[src/rtl/multicycle_controller.sv]
// Multicycle RV32 subset control unit.
// Sequences one instruction at a time through fetch, decode and an execute
// path. The Illegal output flags an unsupported encoding for one cycle.
//
// Ports:
//   clk, rst_n               clock and asynchronous active-low reset
//   op, funct3, funct7b5     instruction fields
//   Zero, Lt, Ltu            ALU compare flags
//   mem_ready                memory access completes this cycle
//   PCWrite .. ALUControl    datapath controls
//   Illegal                  one-cycle pulse on an unsupported instruction
//
// state    | meaning
// ---------+------------------------------------------------------
// FETCH    | read instruction, PC <= PC+4 once memory is ready
// DECODE   | read registers, compute branch target, pick path
// MEMADR   | compute load/store address
// MEMREAD  | wait for load data
// MEMWB    | write load data to register file
// MEMWRITE | hold store request until memory is ready
// EXECR    | register-register ALU op
// EXECI    | register-immediate ALU op
// ALUWB    | write ALU result to register file
// JAL      | PC <= target, compute link address
// BRANCH   | compare operands, conditionally update PC
module multicycle_controller #(
   parameter int MEM_HANDSHAKE = 1,
   parameter int BRANCH_FULL   = 1
) (
   input  logic       clk,
   input  logic       rst_n,
   input  logic [6:0] op,
   input  logic [2:0] funct3,
   input  logic       funct7b5,
   input  logic       Zero,
   input  logic       Lt,
   input  logic       Ltu,
   input  logic       mem_ready,
   output logic       PCWrite,
   output logic       IRWrite,
   output logic       MemWrite,
   output logic       RegWrite,
   output logic       AdrSrc,
   output logic [1:0] ResultSrc,
   output logic [1:0] ALUSrcA,
   output logic [1:0] ALUSrcB,
   output logic [1:0] ImmSrc,
   output logic [2:0] ALUControl,
   output logic       Illegal
);

   typedef enum logic [3:0] {
      S_FETCH, S_DECODE, S_MEMADR, S_MEMREAD, S_MEMWB, S_MEMWRITE,
      S_EXECR, S_EXECI, S_ALUWB, S_JAL, S_BRANCH
   } state_t;

   localparam logic [6:0] OP_LOAD   = 7'b0000011;
   localparam logic [6:0] OP_STORE  = 7'b0100011;
   localparam logic [6:0] OP_R      = 7'b0110011;
   localparam logic [6:0] OP_I      = 7'b0010011;
   localparam logic [6:0] OP_JAL    = 7'b1101111;
   localparam logic [6:0] OP_BRANCH = 7'b1100011;

   localparam logic [2:0] ALU_ADD = 3'b000;
   localparam logic [2:0] ALU_SUB = 3'b001;
   localparam logic [2:0] ALU_AND = 3'b010;
   localparam logic [2:0] ALU_OR  = 3'b011;
   localparam logic [2:0] ALU_XOR = 3'b100;
   localparam logic [2:0] ALU_SLT = 3'b101;

   state_t     state_q, state_d;
   state_t     dec_state;
   logic       dec_illegal;
   logic       mem_rdy;
   logic       taken;
   logic [2:0] alu_fn;
   logic       pc_wr, ir_wr, mem_wr, reg_wr, illegal_raw;

   assign mem_rdy = (MEM_HANDSHAKE != 0) ? mem_ready : 1'b1;

   always_ff @(posedge clk or negedge rst_n) begin
      if (!rst_n) state_q <= S_FETCH;
      else        state_q <= state_d;
   end

   always_comb begin
      dec_state   = S_FETCH;
      dec_illegal = 1'b0;
      case (op)
         OP_LOAD, OP_STORE: dec_state = S_MEMADR;
         OP_R: begin
            if (funct3 inside {3'b001, 3'b011, 3'b101}) dec_illegal = 1'b1;
            else                                        dec_state   = S_EXECR;
         end
         OP_I: begin
            if (funct3 inside {3'b001, 3'b011, 3'b101}) dec_illegal = 1'b1;
            else                                        dec_state   = S_EXECI;
         end
         OP_JAL: dec_state = S_JAL;
         OP_BRANCH: begin
            if ((funct3 inside {3'b010, 3'b011}) || ((BRANCH_FULL == 0) && funct3[2]))
               dec_illegal = 1'b1;
            else
               dec_state = S_BRANCH;
         end
         default: dec_illegal = 1'b1;
      endcase
   end

   // op[5] separates R-type from I-type, so addi never turns into sub.
   always_comb begin
      alu_fn = ALU_ADD;
      case (funct3)
         3'b000:  alu_fn = (op[5] & funct7b5) ? ALU_SUB : ALU_ADD;
         3'b010:  alu_fn = ALU_SLT;
         3'b100:  alu_fn = ALU_XOR;
         3'b110:  alu_fn = ALU_OR;
         3'b111:  alu_fn = ALU_AND;
         default: alu_fn = ALU_ADD;
      endcase
   end

   always_comb begin
      taken = 1'b0;
      case (funct3)
         3'b000:  taken = Zero;
         3'b001:  taken = ~Zero;
         3'b100:  taken = Lt;
         3'b101:  taken = ~Lt;
         3'b110:  taken = Ltu;
         3'b111:  taken = ~Ltu;
         default: taken = 1'b0;
      endcase
   end

   always_comb begin
      state_d     = state_q;
      pc_wr       = 1'b0;
      ir_wr       = 1'b0;
      mem_wr      = 1'b0;
      reg_wr      = 1'b0;
      illegal_raw = 1'b0;
      AdrSrc      = 1'b0;
      ResultSrc   = 2'b00;
      ALUSrcA     = 2'b00;
      ALUSrcB     = 2'b00;
      ImmSrc      = 2'b00;
      ALUControl  = ALU_ADD;
      case (state_q)
         S_FETCH: begin
            ALUSrcB   = 2'b10;
            ResultSrc = 2'b10;
            if (mem_rdy) begin
               pc_wr   = 1'b1;
               ir_wr   = 1'b1;
               state_d = S_DECODE;
            end
         end
         S_DECODE: begin
            ALUSrcA     = 2'b01;
            ALUSrcB     = 2'b01;
            ImmSrc      = 2'b10;
            illegal_raw = dec_illegal;
            state_d     = dec_state;
         end
         S_MEMADR: begin
            ALUSrcA = 2'b10;
            ALUSrcB = 2'b01;
            ImmSrc  = op[5] ? 2'b01 : 2'b00;
            state_d = op[5] ? S_MEMWRITE : S_MEMREAD;
         end
         S_MEMREAD: begin
            AdrSrc = 1'b1;
            if (mem_rdy) state_d = S_MEMWB;
         end
         S_MEMWB: begin
            ResultSrc = 2'b01;
            reg_wr    = 1'b1;
            state_d   = S_FETCH;
         end
         S_MEMWRITE: begin
            AdrSrc = 1'b1;
            mem_wr = 1'b1;
            if (mem_rdy) state_d = S_FETCH;
         end
         S_EXECR: begin
            ALUSrcA    = 2'b10;
            ALUControl = alu_fn;
            state_d    = S_ALUWB;
         end
         S_EXECI: begin
            ALUSrcA    = 2'b10;
            ALUSrcB    = 2'b01;
            ALUControl = alu_fn;
            state_d    = S_ALUWB;
         end
         S_ALUWB: begin
            reg_wr  = 1'b1;
            state_d = S_FETCH;
         end
         S_JAL: begin
            ALUSrcA = 2'b01;
            ALUSrcB = 2'b10;
            pc_wr   = 1'b1;
            state_d = S_ALUWB;
         end
         S_BRANCH: begin
            ALUSrcA    = 2'b10;
            ALUControl = ALU_SUB;
            pc_wr      = taken;
            state_d    = S_FETCH;
         end
         default: state_d = S_FETCH;
      endcase
   end

   // Write enables are masked by reset so FETCH cannot commit while held.
   assign PCWrite  = pc_wr & rst_n;
   assign IRWrite  = ir_wr & rst_n;
   assign MemWrite = mem_wr & rst_n;
   assign RegWrite = reg_wr & rst_n;
   assign Illegal  = illegal_raw & rst_n;

endmodule

[config.mk]
export PLATFORM = asap7
export DESIGN_NAME = multicycle_controller
export DESIGN_NICKNAME = d
export VERILOG_FILES = /design/src/rtl/multicycle_controller.sv
export SDC_FILE = /design/constraint.sdc
export NUM_CORES = 1
export LEC_CHECK = 0
export ABC_CLOCK_PERIOD_IN_PS = 265
export BUFFER_PORTS_ARGS = -buffer_cell BUFx2_ASAP7_75t_R
export CELL_PAD_IN_SITES_DETAIL_PLACEMENT = 0
export CELL_PAD_IN_SITES_GLOBAL_PLACEMENT = 1
export CORE_ASPECT_RATIO = 0.8
export CORE_MARGIN = 1
export CORE_UTILIZATION = 39
export CORNER = BC
export DETAILED_ROUTE_END_ITERATION = 12
export GPL_TIMING_DRIVEN = 1
export PLACE_DENSITY = 0.94
export SLEW_MARGIN = 20
export SYNTH_ARGS = -nofsm -noshare
export SYNTH_HDL_FRONTEND = slang
export SYNTH_SLANG_ARGS = --single-unit
[constraint.sdc]
# times in ps, capacitances in fF
create_clock -name clk -period 265 [get_ports clk]
set_input_delay 0 -clock clk [delete_from_list [all_inputs] [get_ports clk]]
set_output_delay 0 -clock clk [all_outputs]
set_load 1 [all_outputs]
* Word-level counts from Yosys, hierarchy flattened
Cells that the tools add are included.
Storage, ports and cells: bits of input ports 17, bits in registers 4, logic and storage cells 80
Cells by class: bitwise gates (word level) 9, reduce and logical (&&, ||, !) cells 16, equal/unequal tests 26, muxes and demuxes 28
Operators with widths (count):
- $pmux W4 S6 | 1
- $pmux W4 S5 | 1
- $eq A4 B3 Y1 const B | 4
- $mux W4 | 4
- $pmux W2 S2 | 4
- $pmux W3 S5 | 1
- $eq A7 B6 Y1 const B | 2
- $eq A7 B7 Y1 const B | 2
- $reduce_or A2 Y1 | 7
- $eq A3 B3 Y1 const B | 4
- $eq A4 B4 Y1 const B | 3
- $mux W1 | 10
- $mux W3 | 3
- $reduce_or A3 Y1 | 3
- $eq A4 B2 Y1 const B | 2
- $eq A7 B2 Y1 const B | 1
- $eq A7 B5 Y1 const B | 1
- $and A1 B1 Y1 | 6
- $eq A3 B2 Y1 const B | 2
- $ne A2 B2 Y1 const B | 3
- $pmux W1 S3 | 2
- $pmux W1 S6 | 1
- $pmux W3 S2 | 1
- $eq A4 B1 Y1 const B | 1
- other kinds (8) | 10

* Logic depth before layout (Yosys ltp)
Gate-level depths: netlist of the first run.
word-level depth 6, mapped depth 6, depth with buffers taken out 4

* Worst setup path before layout of the first run
No wires, ideal clock.
path type reg2reg, start register state_q[0], end register state_q[1], buffers on the path 2, arrival time 143.4 ps, path slack 106.8 ps, cell stages (with the launch flop) 7, cell sequence DFFASRHQNx1 -> BUFx6f -> AND2x4 -> AND3x1 -> BUFx6f -> AO221x1 -> AO32x2
Between the ends: cells in the longest elaborated chain, start to end 3, elaborated cells between the ends (all ways) 14, classes of those cells eq/ne (10); mux (1); reduce/logical (3)
Ends and longest elaborated chain:
- from (decl) | line 71 | state_t state_q, state_d;
- from (signal assigned) | line 83 | else state_q <= state_d;
- $eq A4 B4 Y1 (tied with other cells) | line 149 | case (state_q)
- $reduce_or A3 Y1 (no source line) / $ne A2 B2 Y1 (equally long branches)
- $pmux W4 S6 / $reduce_and A3 Y1 (equally long branches)
Several ways; a longest one is shown, not always the timed one. A chain may end at the register's enable or synchronous reset.

* Worst setup path in the final report of the first run
start register state_q[2], end output port ALUControl[0]
Between the ends: cells in the longest elaborated chain, start to end 3, elaborated cells between the ends (all ways) 5, classes of those cells eq/ne (3); mux (1); reduce/logical (1)
Ends and longest elaborated chain:
- $eq A4 B3 Y1 | line 149
- $reduce_or A2 Y1 (no source line)
- $pmux W3 S2 * | line 149
- to (decl) | line 48 | output logic [2:0] ALUControl,
Mark *: on every way between the ends. The rest lies on a longest branch, timed or not.

==> impl_results.rst, run 1 <==
.. list-table::
   :header-rows: 1

   * - Metric
     - Value
   * - Setup repair after global routing missed its margin
     - no
   * - Worst hold path class
     - in2async
   * - Number of detailed-route iterations in the first pass
     - 2
   * - Leading area contributor after synthesis
     - DFFASRHQNx1_ASAP7_75t_R
   * - Overall die height
     - 6.691 microns
   * - FMAX
     - 4.854 GHz
   * - Top Family by Delay on Critical Path
     - flip-flops
   * - # Max-Cap Violations
     - 0
   * - Most common flop cell mapped by yosys
     - DFFASRHQNx1_ASAP7_75t_R
   * - Sum of overflow across all layers after global routing
     - 0
   * - Instance count of the mapped netlist
     - 95
   * - Critical path launch point type
     - register
   * - Total core area
     - 26.77 sq um
   * - Buffers plus inverters on the worst setup path
     - 2
   * - Worst vdd ir
     - 8.117 mV
   * - Maximum number of buffers from clock root to sink
     - 2
   * - Top cells by instance count after synthesis
     - 14 x AND3x1_ASAP7_75t_R, 9 x AO21x1_ASAP7_75t_R, 9 x INVx1_ASAP7_75t_R, 6 x AND4x1_ASAP7_75t_R
   * - Critical Path Sink
     - ALUControl[0]
   * - Via count
     - 1,020
   * - PortBufs
     - 33
   * - Clock insertion delay at the later pin of the skew report
     - 26 ps
   * - Net count, final
     - 147
   * - ANT nets after route
     - 0
   * - Slew HR
     - 72.88%
   * - Clock Root Buffer
     - BUFx2_ASAP7_75t_R
   * - Number of sinks handled by clock tree synthesis
     - 4
   * - Worst slew pin tran
     - 86.78 ps
   * - Most frequent cell after synthesis
     - AND3x1_ASAP7_75t_R
   * - Proportion of synthesized chip area in sequential cells
     - 14.13%
   * - CTS HTree Levels
     - 1
   * - Number of design-rule violations left by the first detailed-router iteration
     - 39
   * - Cell types with the largest area share after synthesis
     - DFFASRHQNx1_ASAP7_75t_R 14%, AND3x1_ASAP7_75t_R 11%, XOR2x2_ASAP7_75t_R 7.5%, AO21x1_ASAP7_75t_R 7.3%, AND4x1_ASAP7_75t_R 5.7%
   * - M4 Track Usage GR
     - 2.036%
   * - Maximum number of pins on one net before global-route repair
     - 16
   * - Final hold violations
     - 0
   * - Area added between synthesis and finish
     - 28.40%
   * - Fraction of final layout cells with drive strength greater than 1
     - 47.66%
   * - Count of distinct cell types in the synthesized netlist
     - 31
   * - Mean number of vias per cell
     - 6.296
   * - Flip-flop count of the largest register, all copies and words added
     - 4
   * - Critical path class
     - reg2out
   * - Biggest cell delay along the critical path
     - 65 ps
   * - Total half-perimeter wirelength after legalization and detailed placement
     - 204.9 microns
   * - Standard-cell row count
     - 17
   * - PwrDens
     - 17,860 mW/mm^2
   * - Number of instances resized during post-cts repair
     - 0
   * - Largest regs
     - state_q: 4 flops
   * - Post-route setup TNS
     - 0 ps
   * - Crit path capture type
     - primary output
   * - Yosys top cell area share
     - 14.13%
   * - Global routing usage summed across all routing layers
     - 6.263%
   * - Reg-to-reg critical path endpoint
     - state_q[1]
   * - Total wirelength of the detailed-routed design
     - 253 microns
   * - Number of buffers created by CTS
     - 3
   * - Worst Clk Skew
     - 1.641 ps
   * - Die area
     - 52.62 sq um
   * - Share of flip-flops with an asynchronous set or reset after synthesis
     - 100.0%
   * - Cell Chain, Critical Path
     - INVx1, AND3x1, OA211x2, AO21x1, BUFx2
   * - Register with the most flip-flops
     - state_q
   * - Netlist Area Pre-Place
     - 10.73 sq um
   * - Global-route wire length before repair
     - 420 microns
   * - Worst r2r src
     - state_q[0]
   * - Boundary Pins
     - 34
   * - Cell with the largest stage delay on the worst path
     - DFFASRHQNx1_ASAP7_75t_R
   * - Synth Warn #
     - 1
   * - Chip width
     - 7.864 microns
   * - Final-layout worst hold slack
     - 10.02 ps
   * - Seq cells post-synth
     - 4
   * - Beginning of the critical path
     - state_q[2]
   * - Final critical delay including setup and external delays
     - 206.0 ps
   * - Critical path fanouts, max
     - 9
   * - Clock tree from TritonCTS
     - done
   * - Crit path arrival time
     - 206 ps
   * - Logic depth of the worst setup path including buffers
     - 5
   * - DRC violations left
     - 0
   * - GRT Max-Usage Layer
     - M2
   * - Run status
     - complete, no violations
   * - Initial Util
     - 40.09%
   * - Reg-to-reg slack, setup
     - 79 ps
   * - Global-route track usage on M2
     - 14.46%
   * - Vias in the first global route
     - 955
   * - Diode count
     - 0
   * - Clock transition at path regs
     - 9 ps
   * - Synthesized area per cell
     - 0.1130 sq um
   * - DR WL/cell
     - 1.562 microns
   * - Number of pins exceeding their max-slew limit in the final report
     - 0
   * - Final RePlAce weighted congestion
     - 0.4871
   * - M3 track demand over resource in global routing
     - 11.54%
   * - Final critical-path share of the clock period
     - 77.74%
   * - Length in cells of the worst reg-to-reg path
     - 4
   * - Required time of the critical path
     - 265 ps
   * - Leakage component of the power
     - 8.114 nW
   * - Number of failing setup endpoints in the final timing report
     - 0
==> routing by layer <==
metal	up-vias	wire, microns
M1	405	-
M2	522	97
M3	78	113
M4	15	31
M5	0	11
M6	0	0
M7	-	0
==> placed cells by master (no fill, tap or decap), types with 2 or more instances in the layout <==
master and count:
AND3x1_ASAP7_75t_R 14, NAND2x1_ASAP7_75t_R 4, XOR2x2_ASAP7_75t_R 5, AND2x2_ASAP7_75t_R 3, NOR2x1_ASAP7_75t_R 5, DFFASRHQNx1_ASAP7_75t_R 4
INVx1_ASAP7_75t_R 9, AND4x1_ASAP7_75t_R 6, AO21x1_ASAP7_75t_R 9, OA211x2_ASAP7_75t_R 4, AO221x1_ASAP7_75t_R 2, BUFx2_ASAP7_75t_R 39
XNOR2x2_ASAP7_75t_R 2, TIEHIx1_ASAP7_75t_R 4, OA21x2_ASAP7_75t_R 3, AND5x1_ASAP7_75t_R 2
==> worst reg2reg max path, stage by stage, from the launching register on <==
cell and delay (ps):
DFFASRHQNx1_ASAP7_75t_R 69, AND2x4_ASAP7_75t_R 25, AND3x1_ASAP7_75t_R 32, AO221x1_ASAP7_75t_R 25, AO32x2_ASAP7_75t_R 21
==> area by class of cell <==
class	instances	area, sq um
inverter	10	0.4520
fill	136	12.99
tap	34	0.9914
timing repair buffer	36	2.624
tie	4	0.1750
sequential	4	1.516
clock buffer	3	0.2187
multi-input combinational	71	7.800
==> worst min path at each step <==
stage / to / slack (ps)
final: state_q[0] / 10
after CTS: state_q[0] / 10
after floorplan: state_q[0] / -17
after global routing: state_q[0] / 11
after detailed placement: state_q[0] / 5
after global placement: state_q[2] / 5
==> through the flow <==
stage | utilization [%] | power [mW] | worst slack, ps | cell area, sq um | instances
3_5_place_dp | 49.84 | 0.2200 | 82.00 | 13.34 | 156
3_3_place_gp | 49.84 | 0.2181 | 86.41 | 13.34 | 156
2_1_floorplan | - | 0.2031 | 106.8 | 10.86 | 98
5_1_grt | 51.47 | 0.2561 | 51.46 | 13.78 | 162
6_report | 51.47 | 0.2460 | 58.99 | 13.78 | 162
4_1_cts | 51.47 | 0.2462 | 59.69 | 13.78 | 162
==> report_power, final <==
part | switching [mW] | internal, mW | total (mW)
clock | 0.0101 | 0.0149 | 0.0250
sequential | 0.0202 | 0.0257 | 0.0459
combinational | 0.0749 | 0.100 | 0.175
==> cells by family after synthesis <==
logic type / after synthesis / synth area share [%]
compound gates: 27 / 29.48
xor+xnor: 7 / 10.46
buf+inv: 19 / 12.77
flops: 4 / 14.13
other cells: 1 / 0.4076
simple gates: 37 / 32.74
==> timing repair <==
| action | 4_1_cts | 5_1_grt |
|---|---|---|
| setup endpoints to repair | 0 | 0 |
| endpoints found under the hold margin | 4 | 0 |
| setup buffers | 0 | 0 |
| hold buffers | 3 | 0 |
Note: power is estimated with default switching activity, not from simulation.
==> inputs of run 2 (changes only) <==
--- a/config.mk
+++ b/config.mk
@@ -5,17 +5,17 @@
 export SDC_FILE = /design/constraint.sdc
 export NUM_CORES = 1
 export LEC_CHECK = 0
-export ABC_CLOCK_PERIOD_IN_PS = 265
+export ABC_CLOCK_PERIOD_IN_PS = 167
 export BUFFER_PORTS_ARGS = -buffer_cell BUFx2_ASAP7_75t_R
 export CELL_PAD_IN_SITES_DETAIL_PLACEMENT = 0
 export CELL_PAD_IN_SITES_GLOBAL_PLACEMENT = 1
 export CORE_ASPECT_RATIO = 0.8
 export CORE_MARGIN = 1
-export CORE_UTILIZATION = 39
+export CORE_UTILIZATION = 32
 export CORNER = BC
 export DETAILED_ROUTE_END_ITERATION = 12
 export GPL_TIMING_DRIVEN = 1
-export PLACE_DENSITY = 0.94
+export PLACE_DENSITY = 0.84
 export SLEW_MARGIN = 20
 export SYNTH_ARGS = -nofsm -noshare
 export SYNTH_HDL_FRONTEND = slang
==> constraint.sdc (replaced) <==
# times in ps, capacitances in fF
create_clock -name clk -period 167 [get_ports clk]
set_input_delay 0 -clock clk [delete_from_list [all_inputs] [get_ports clk]]
set_output_delay 0 -clock clk [all_outputs]
set_load 1 [all_outputs]
==> impl_results.rst, run 2 (synthesized netlist as in run 1, its figures left out) <==
.. list-table::
   :header-rows: 1

   * - Metric
     - Value
   * - Global-route wire length before repair
     - 462 microns (was 420 microns)
   * - Via count
     - 1,146 (was 1,020)
   * - Global routing usage summed across all routing layers
     - 6.089% (was 6.263%)
   * - Initial Util
     - 34.36% (was 40.09%)
   * - Boundary Pins
     - 34 (unchanged)
   * - Number of failing setup endpoints in the final timing report
     - 3 (was 0)
   * - Net count, final
     - 168 (was 147)
   * - Number of design-rule violations left by the first detailed-router iteration
     - 14 (was 39)
   * - M3 track demand over resource in global routing
     - 11.73% (was 11.54%)
   * - Worst hold path class
     - in2async (unchanged)
   * - ANT nets after route
     - 0 (unchanged)
   * - Final worst setup slack
     - -5.468 ps (was 58.99 ps)
   * - Leakage component of the power
     - 11.72 nW (was 8.114 nW)
   * - Number of pins exceeding their max-slew limit in the final report
     - 0 (unchanged)
   * - Violations in the final reports
     - setup timing
   * - # Max-Cap Violations
     - 0 (unchanged)
   * - Required time of the critical path
     - 180 ps (was 265 ps)
   * - Critical path launch point type
     - register (unchanged)
   * - Mean number of vias per cell
     - 6.195 (was 6.296)
   * - Crit path arrival time
     - 185 ps (was 206 ps)
   * - Standard-cell row count
     - 18 (was 17)
   * - Total core area
     - 31.23 sq um (was 26.77 sq um)
   * - Clock transition at path regs
     - 8 ps (was 9 ps)
   * - Global-route track usage on M2
     - 12.91% (was 14.46%)
   * - Number of buffers created by CTS
     - 3 (unchanged)
   * - Critical path class
     - reg2reg (was reg2out)
   * - Final RePlAce weighted congestion
     - 0.4951 (was 0.4871)
   * - FMAX
     - 5.798 GHz
   * - Maximum number of pins on one net before global-route repair
     - 10 (was 16)
   * - CTS HTree Levels
     - 1 (unchanged)
   * - Flip-flop count of the largest register, all copies and words added
     - 4 (unchanged)
   * - Run status
     - finished with violations (was complete, no violations)
   * - DR WL/cell
     - 1.573 microns (was 1.562 microns)
   * - Final critical-path share of the clock period
     - 103.3%
   * - PortBufs
     - 33 (unchanged)
   * - Die area
     - 60.83 sq um (was 52.62 sq um)
   * - Crit path capture type
     - register (was primary output)
   * - Clock tree from TritonCTS
     - done (unchanged)
   * - Total wirelength of the detailed-routed design
     - 291 microns (was 253 microns)
   * - Commonest non-fill, non-tap cells in the layout
     - 35 x BUFx2_ASAP7_75t_R, 16 x BUFx3_ASAP7_75t_R, 11 x AND3x1_ASAP7_75t_R (was 39 x BUFx2_ASAP7_75t_R, 14 x AND3x1_ASAP7_75t_R, 9 x INVx1_ASAP7_75t_R, 9 x AO21x1_ASAP7_75t_R, 6 x AND4x1_ASAP7_75t_R)
   * - Worst slew pin tran
     - 31.97 ps (was 86.78 ps)
   * - Final hold violations
     - 0 (unchanged)
   * - GRT Max-Usage Layer
     - M2 (unchanged)
   * - Maximum number of buffers from clock root to sink
     - 2 (unchanged)
   * - Chip width
     - 8.474 microns (was 7.864 microns)
   * - Most common cell after layout, fill and taps aside
     - BUFx2_ASAP7_75t_R (unchanged)
   * - Register with the most flip-flops
     - state_q (unchanged)
   * - Number of sinks handled by clock tree synthesis
     - 4 (unchanged)
   * - Clock insertion delay at the later pin of the skew report
     - 26 ps (about the same)
   * - Final critical delay including setup and external delays
     - 172.5 ps
   * - Slew HR
     - 90.01% (was 72.88%)
   * - Total half-perimeter wirelength after legalization and detailed placement
     - 220 microns (was 204.9 microns)
   * - M4 Track Usage GR
     - 2.454% (was 2.036%)
   * - Setup repair after global routing missed its margin
     - yes (was no)
   * - Worst vdd ir
     - 5.813 mV (was 8.117 mV)
   * - Overall die height
     - 7.179 microns (was 6.691 microns)
   * - Post-route setup TNS
     - -11.44 ps (was 0 ps)
   * - Number of detailed-route iterations in the first pass
     - 2 (unchanged)
   * - Vias in the first global route
     - 1,086 (was 955)
   * - PwrDens
     - 31,270 mW/mm^2 (was 17,860 mW/mm^2)
   * - Diode count
     - 0 (unchanged)
   * - Critical path fanouts, max
     - 3 (was 9)
   * - Largest regs
     - state_q: 4 flops (unchanged)
   * - Sum of overflow across all layers after global routing
     - 0 (unchanged)
   * - DRC violations left
     - 0 (unchanged)
   * - Area added between synthesis and finish
     - 52.72% (was 28.40%)
   * - Worst Clk Skew
     - 1.139 ps (was 1.641 ps)
   * - Fraction of final layout cells with drive strength greater than 1
     - 57.72% (was 47.66%)
   * - Clock Root Buffer
     - BUFx2_ASAP7_75t_R (unchanged)
   * - Post-route core utilization
     - 52.47% (was 51.47%)
   * - Final Total Pwr
     - 0.5124 mW (was 0.2460 mW)
[run 2: changes by cell type in the layout (fill, tap and decap cells not counted)]
cell,change
AND4x1_ASAP7_75t_R,-1
BUFx3_ASAP7_75t_R,+16
AND3x2_ASAP7_75t_R,+2
BUFx4f_ASAP7_75t_R,+1
AND3x1_ASAP7_75t_R,-3
BUFx2_ASAP7_75t_R,-4
AND4x2_ASAP7_75t_R,+1
AND3x4_ASAP7_75t_R,+1
BUFx6f_ASAP7_75t_R,+8
[run 2: path summary, 6_finish.rpt]
check,depth (start not counted),endpoint,start,slack [ps]
hold / removal,4,state_q[2],rst_n,11
max in group asynchronous,4,state_q[3],rst_n,142
setup / recovery,6,state_q[1],state_q[2],-5
min in group clk,4,state_q[2],mem_ready,13
setup reg to reg,6,state_q[1],state_q[2],-5
hold reg to reg,3,state_q[0],state_q[3],80
[run 2: timing repair]
action / CTS / global route
setup endpoints to repair: 13 / 8
resized for setup: 6 / 6
pin swaps: 3 / 1
setup buffers: 10 / 2
endpoints found under the hold margin: 4 / 0
hold buffers: 3 / 0
[run 2: final cells by class]
class | count | area, sq um
Tie cell | 4 | 0.1750
Inverter | 10 | 0.4520
Multi-Input combinational cell | 71 | 7.961
Sequential cell | 4 | 1.516
Timing Repair Buffer | 57 | 5.016
Fill cell | 183 | 14.84
Clock buffer | 3 | 0.2187
Tap cell | 36 | 1.050
[run 2: power breakdown]
| group | total, mW | switching, mW | internal, mW |
|---|---|---|---|
| clock network | 0.0396 | 0.0159 | 0.0237 |
| registers | 0.0456 | 0.00494 | 0.0407 |
| logic | 0.427 | 0.170 | 0.257 |
| total | 0.512 | 0.191 | 0.322 |
[run 2: through the flow]
| step | std cells | cell area (sq um) | setup WS, ps | hold WS, ps |
|---|---|---|---|---|
| 3_3_place_gp | 167 | 14.30 | 4.045 | 5.244 |
| 6_report | 185 | 16.39 | -5.468 | 11.45 |
| 3_5_place_dp | 167 | 14.30 | 4.654 | 5.067 |
| 4_1_cts | 183 | 16.07 | -3.233 | 11.32 |
| 5_1_grt | 185 | 16.39 | -7.215 | 12.60 |
| 2_1_floorplan | 98 | 10.86 | 8.774 | -16.90 |
[run 2: metal layers]
metal | routed length (microns) | vias to the layer above
M3 | 133 | 81
M7 | 0 | -
M4 | 35 | 13
M1 | - | 447
M2 | 110 | 605
M5 | 11 | 0
M6 | 0 | 0
[run 2: worst max-delay path, cell delays in order, from the launching register on]
cell	delay, ps
DFFASRHQNx1_ASAP7_75t_R	42
BUFx3_ASAP7_75t_R	19
BUFx6f_ASAP7_75t_R	13
XOR2x2_ASAP7_75t_R	24
AND4x1_ASAP7_75t_R	24
AO221x1_ASAP7_75t_R	16
AO32x2_ASAP7_75t_R	20
==> inputs of run 3 (changes only) <==
--- a/config.mk
+++ b/config.mk
@@ -5,17 +5,17 @@
 export SDC_FILE = /design/constraint.sdc
 export NUM_CORES = 1
 export LEC_CHECK = 0
-export ABC_CLOCK_PERIOD_IN_PS = 167
+export ABC_CLOCK_PERIOD_IN_PS = 210
 export BUFFER_PORTS_ARGS = -buffer_cell BUFx2_ASAP7_75t_R
 export CELL_PAD_IN_SITES_DETAIL_PLACEMENT = 0
 export CELL_PAD_IN_SITES_GLOBAL_PLACEMENT = 1
 export CORE_ASPECT_RATIO = 0.8
 export CORE_MARGIN = 1
-export CORE_UTILIZATION = 32
+export CORE_UTILIZATION = 39
 export CORNER = BC
 export DETAILED_ROUTE_END_ITERATION = 12
 export GPL_TIMING_DRIVEN = 1
-export PLACE_DENSITY = 0.84
+export PLACE_DENSITY = 0.94
 export SLEW_MARGIN = 20
 export SYNTH_ARGS = -nofsm -noshare
 export SYNTH_HDL_FRONTEND = slang
==> constraint.sdc (replaced) <==
# times in ps, capacitances in fF
create_clock -name clk -period 210 [get_ports clk]
set_input_delay 0 -clock clk [delete_from_list [all_inputs] [get_ports clk]]
set_output_delay 0 -clock clk [all_outputs]
set_load 1 [all_outputs]
==> impl_results.rst, run 3 (synthesized netlist as in run 1, its figures left out) <==
.. list-table::
   :header-rows: 1

   * - Metric
     - Value
   * - Area added between synthesis and finish
     - 30.16% (was 52.72%)
   * - Number of design-rule violations left by the first detailed-router iteration
     - 7 (was 14)
   * - Sum of overflow across all layers after global routing
     - 0 (unchanged)
   * - Global-route wire length before repair
     - 426 microns (was 462 microns)
   * - Boundary Pins
     - 34 (unchanged)
   * - Wire length the detailed router placed on M2
     - 100 microns (was 110 microns)
   * - Total core area
     - 26.77 sq um (was 31.23 sq um)
   * - Global-route track usage on M2
     - 13.89% (was 12.91%)
   * - Initial Util
     - 40.09% (was 34.36%)
   * - M3 track demand over resource in global routing
     - 12.44% (was 11.73%)
   * - Diode count
     - 0 (unchanged)
   * - Crit path capture type
     - primary output (was register)
   * - Chip width
     - 7.864 microns (was 8.474 microns)
   * - Worst Clk Skew
     - 0.8586 ps (was 1.139 ps)
   * - Worst slew pin tran
     - 59.83 ps (was 31.97 ps)
   * - Cell with the largest stage delay on the worst path
     - DFFASRHQNx1_ASAP7_75t_R (unchanged)
   * - DR WL/cell
     - 1.585 microns (was 1.573 microns)
   * - Number of instances resized during post-cts repair
     - 0 (was 6)
   * - Post-CTS Hold Buffers
     - 2 (was 3)
   * - Final critical-path share of the clock period
     - 94.80%
   * - Global routing usage summed across all routing layers
     - 6.336% (was 6.089%)
   * - Total area of sequential cells
     - 1.516 sq um (unchanged)
   * - Flip-flop count of the largest register, all copies and words added
     - 4 (unchanged)
   * - Required time of the critical path
     - 210 ps (was 180 ps)
   * - PortBufs
     - 33 (unchanged)
   * - Leakage component of the power
     - 8.450 nW (was 11.72 nW)
   * - Largest regs
     - state_q: 4 flops (unchanged)
   * - Total half-perimeter wirelength after legalization and detailed placement
     - 214.8 microns (was 220 microns)
   * - Final critical delay including setup and external delays
     - 199.1 ps
   * - Run status
     - finished with violations (unchanged)
   * - Final RePlAce weighted congestion
     - 0.4854 (was 0.4951)
   * - Detail Route M3 WL
     - 116 microns (was 133 microns)
   * - Footprint of the multi-input gates
     - 7.800 sq um (was 7.961 sq um)
   * - PwrDens
     - 22,590 mW/mm^2 (was 31,270 mW/mm^2)
   * - Critical path fanouts, max
     - 9 (was 3)
   * - CTS HTree Levels
     - 1 (unchanged)
   * - Worst vdd ir
     - 8.557 mV (was 5.813 mV)
   * - Post-route core utilization
     - 52.18% (was 52.47%)
   * - Number of sinks handled by clock tree synthesis
     - 4 (unchanged)
   * - Final-layout worst hold slack
     - -0.4101 ps (was 11.45 ps)
   * - Clock tree from TritonCTS
     - done (unchanged)
   * - Number of detailed-route iterations in the first pass
     - 2 (unchanged)
   * - DRC violations left
     - 0 (unchanged)
   * - Maximum number of buffers from clock root to sink
     - 2 (unchanged)
   * - Fraction of final layout cells with drive strength greater than 1
     - 48.46% (was 57.72%)
   * - Mean number of vias per cell
     - 6.500 (was 6.195)
   * - Post-route setup TNS
     - 0 ps (was -11.44 ps)
   * - Slew HR
     - 81.30% (was 90.01%)
   * - FMAX
     - 5.023 GHz
   * - Number of failing setup endpoints in the final timing report
     - 0 (was 3)
   * - Standard-cell row count
     - 17 (was 18)
   * - Clock insertion delay at the later pin of the skew report
     - 25 ps (was 26 ps)
   * - Commonest non-fill, non-tap cells in the layout
     - 38 x BUFx2_ASAP7_75t_R, 14 x AND3x1_ASAP7_75t_R, 9 x INVx1_ASAP7_75t_R, 9 x AO21x1_ASAP7_75t_R, 6 x AND4x1_ASAP7_75t_R (was 35 x BUFx2_ASAP7_75t_R, 16 x BUFx3_ASAP7_75t_R, 11 x AND3x1_ASAP7_75t_R)
   * - Clock transition at path regs
     - 7 ps (was 8 ps)
   * - Number of pins exceeding their max-slew limit in the final report
     - 0 (unchanged)
   * - Via count
     - 1,066 (was 1,146)
   * - Register with the most flip-flops
     - state_q (unchanged)
   * - Maximum number of pins on one net before global-route repair
     - 10 (unchanged)
   * - Clock Root Buffer
     - BUFx2_ASAP7_75t_R (unchanged)
   * - Number of setup buffers added after CTS
     - 0 (was 10)
   * - Crit path arrival time
     - 199 ps (was 185 ps)
   * - Cell Chain, Critical Path
     - INVx1, AND3x1, OA211x2, AO21x1, BUFx2 (was BUFx3, BUFx6f, XOR2x2, AND4x1, AO221x1, AO32x2)
   * - Layout fillers
     - 163 (was 183)
   * - M4 Track Usage GR
     - 2.932% (was 2.454%)
   * - Final hold violations
     - 4 (was 0)
   * - Most common cell after layout, fill and taps aside
     - BUFx2_ASAP7_75t_R (unchanged)
   * - # Max-Cap Violations
     - 0 (unchanged)
   * - Critical path class
     - reg2out (was reg2reg)
   * - Worst hold path class
     - in2async (unchanged)
   * - Setup repair after global routing missed its margin
     - no (was yes)
   * - Total wirelength of the detailed-routed design
     - 260 microns (was 291 microns)
   * - Violations in the final reports
     - hold timing (was setup timing)
   * - Biggest cell delay along the critical path
     - 63 ps (was 42 ps)
   * - GRT Max-Usage Layer
     - M2 (unchanged)
   * - Number of buffers created by CTS
     - 3 (unchanged)
   * - Overall die height
     - 6.691 microns (was 7.179 microns)
   * - Vias in the first global route
     - 1,004 (was 1,086)
   * - Total length of routed M4 wires
     - 31 microns (was 35 microns)
   * - Net count, final
     - 149 (was 168)
   * - Die area
     - 52.62 sq um (was 60.83 sq um)
   * - ANT nets after route
     - 0 (unchanged)
   * - Critical path launch point type
     - register (unchanged)
-- run 3: cell count changes in the layout (fill, tap and decap cells not counted), sizes merged --
cell / previous run / this run
BUF: 60 / 41
-- run 3: layout make-up --
class / instances / share of cell area, %
well taps: 34 / 7.098
inverters: 10 / 3.236
tie cells: 4 / 1.253
repair buffers: 38 / 20.15
clock buffers: 3 / 1.566
flip-flops and latches: 4 / 10.86
multi-input cells: 71 / 55.85
-- run 3: routing by layer --
metal | vias to the layer above | part of all wire (%)
M7 | - | 0
M6 | 0 | 0
M5 | 0 | 4.6
M4 | 14 | 12
M3 | 72 | 45
M2 | 571 | 38
M1 | 409 | -
-- run 3: power breakdown --
part / switching, mW / leakage, nW / internal [mW] / total, mW
Combinational: 0.106 / 7.90 / 0.131 / 0.237
Sequential: 0.0155 / 0.424 / 0.0325 / 0.0479
Clock: 0.0117 / 0.130 / 0.0188 / 0.0305
Total: 0.134 / 8.45 / 0.182 / 0.315
-- run 3: path summary, 6_finish.rpt --
| path | startpoint | slack [ps] | depth (start not counted) | to |
|---|---|---|---|---|
| max in group asynchronous | rst_n | 198 | 3 | state_q[1] |
| worst max-delay path | state_q[2] | 11 | 5 | ALUControl[0] |
| worst min register to register | state_q[0] | 78 | 3 | state_q[0] |
| worst max register to register | state_q[2] | 33 | 4 | state_q[1] |
| min in group clk | mem_ready | 12 | 4 | state_q[2] |
| worst min-delay path | rst_n | -0.4 | 3 | state_q[2] |
-- run 3: stage by stage --
stage	cells	worst slack [ps]	total power [mW]	instance area, sq um	hold slack, ps
6_report	164	10.92	0.3155	13.97	-0.4101
4_1_cts	164	10.99	0.3161	13.97	0.1824
3_5_place_dp	159	35.73	0.2850	13.60	5.339
5_1_grt	164	5.431	0.3279	13.97	0.2860
3_3_place_gp	159	39.96	0.2822	13.60	5.402
2_1_floorplan	98	51.77	0.2563	10.86	-16.90
-- run 3: worst max-delay path, delay by kind of cell, from the launching register on --
kind / cells / cell delay, ps
flip-flops: 1 / 63
AO/OA/AOI/OAI: 2 / 44
buffers and inverters: 2 / 41
AND/OR/NAND/NOR: 1 / 25
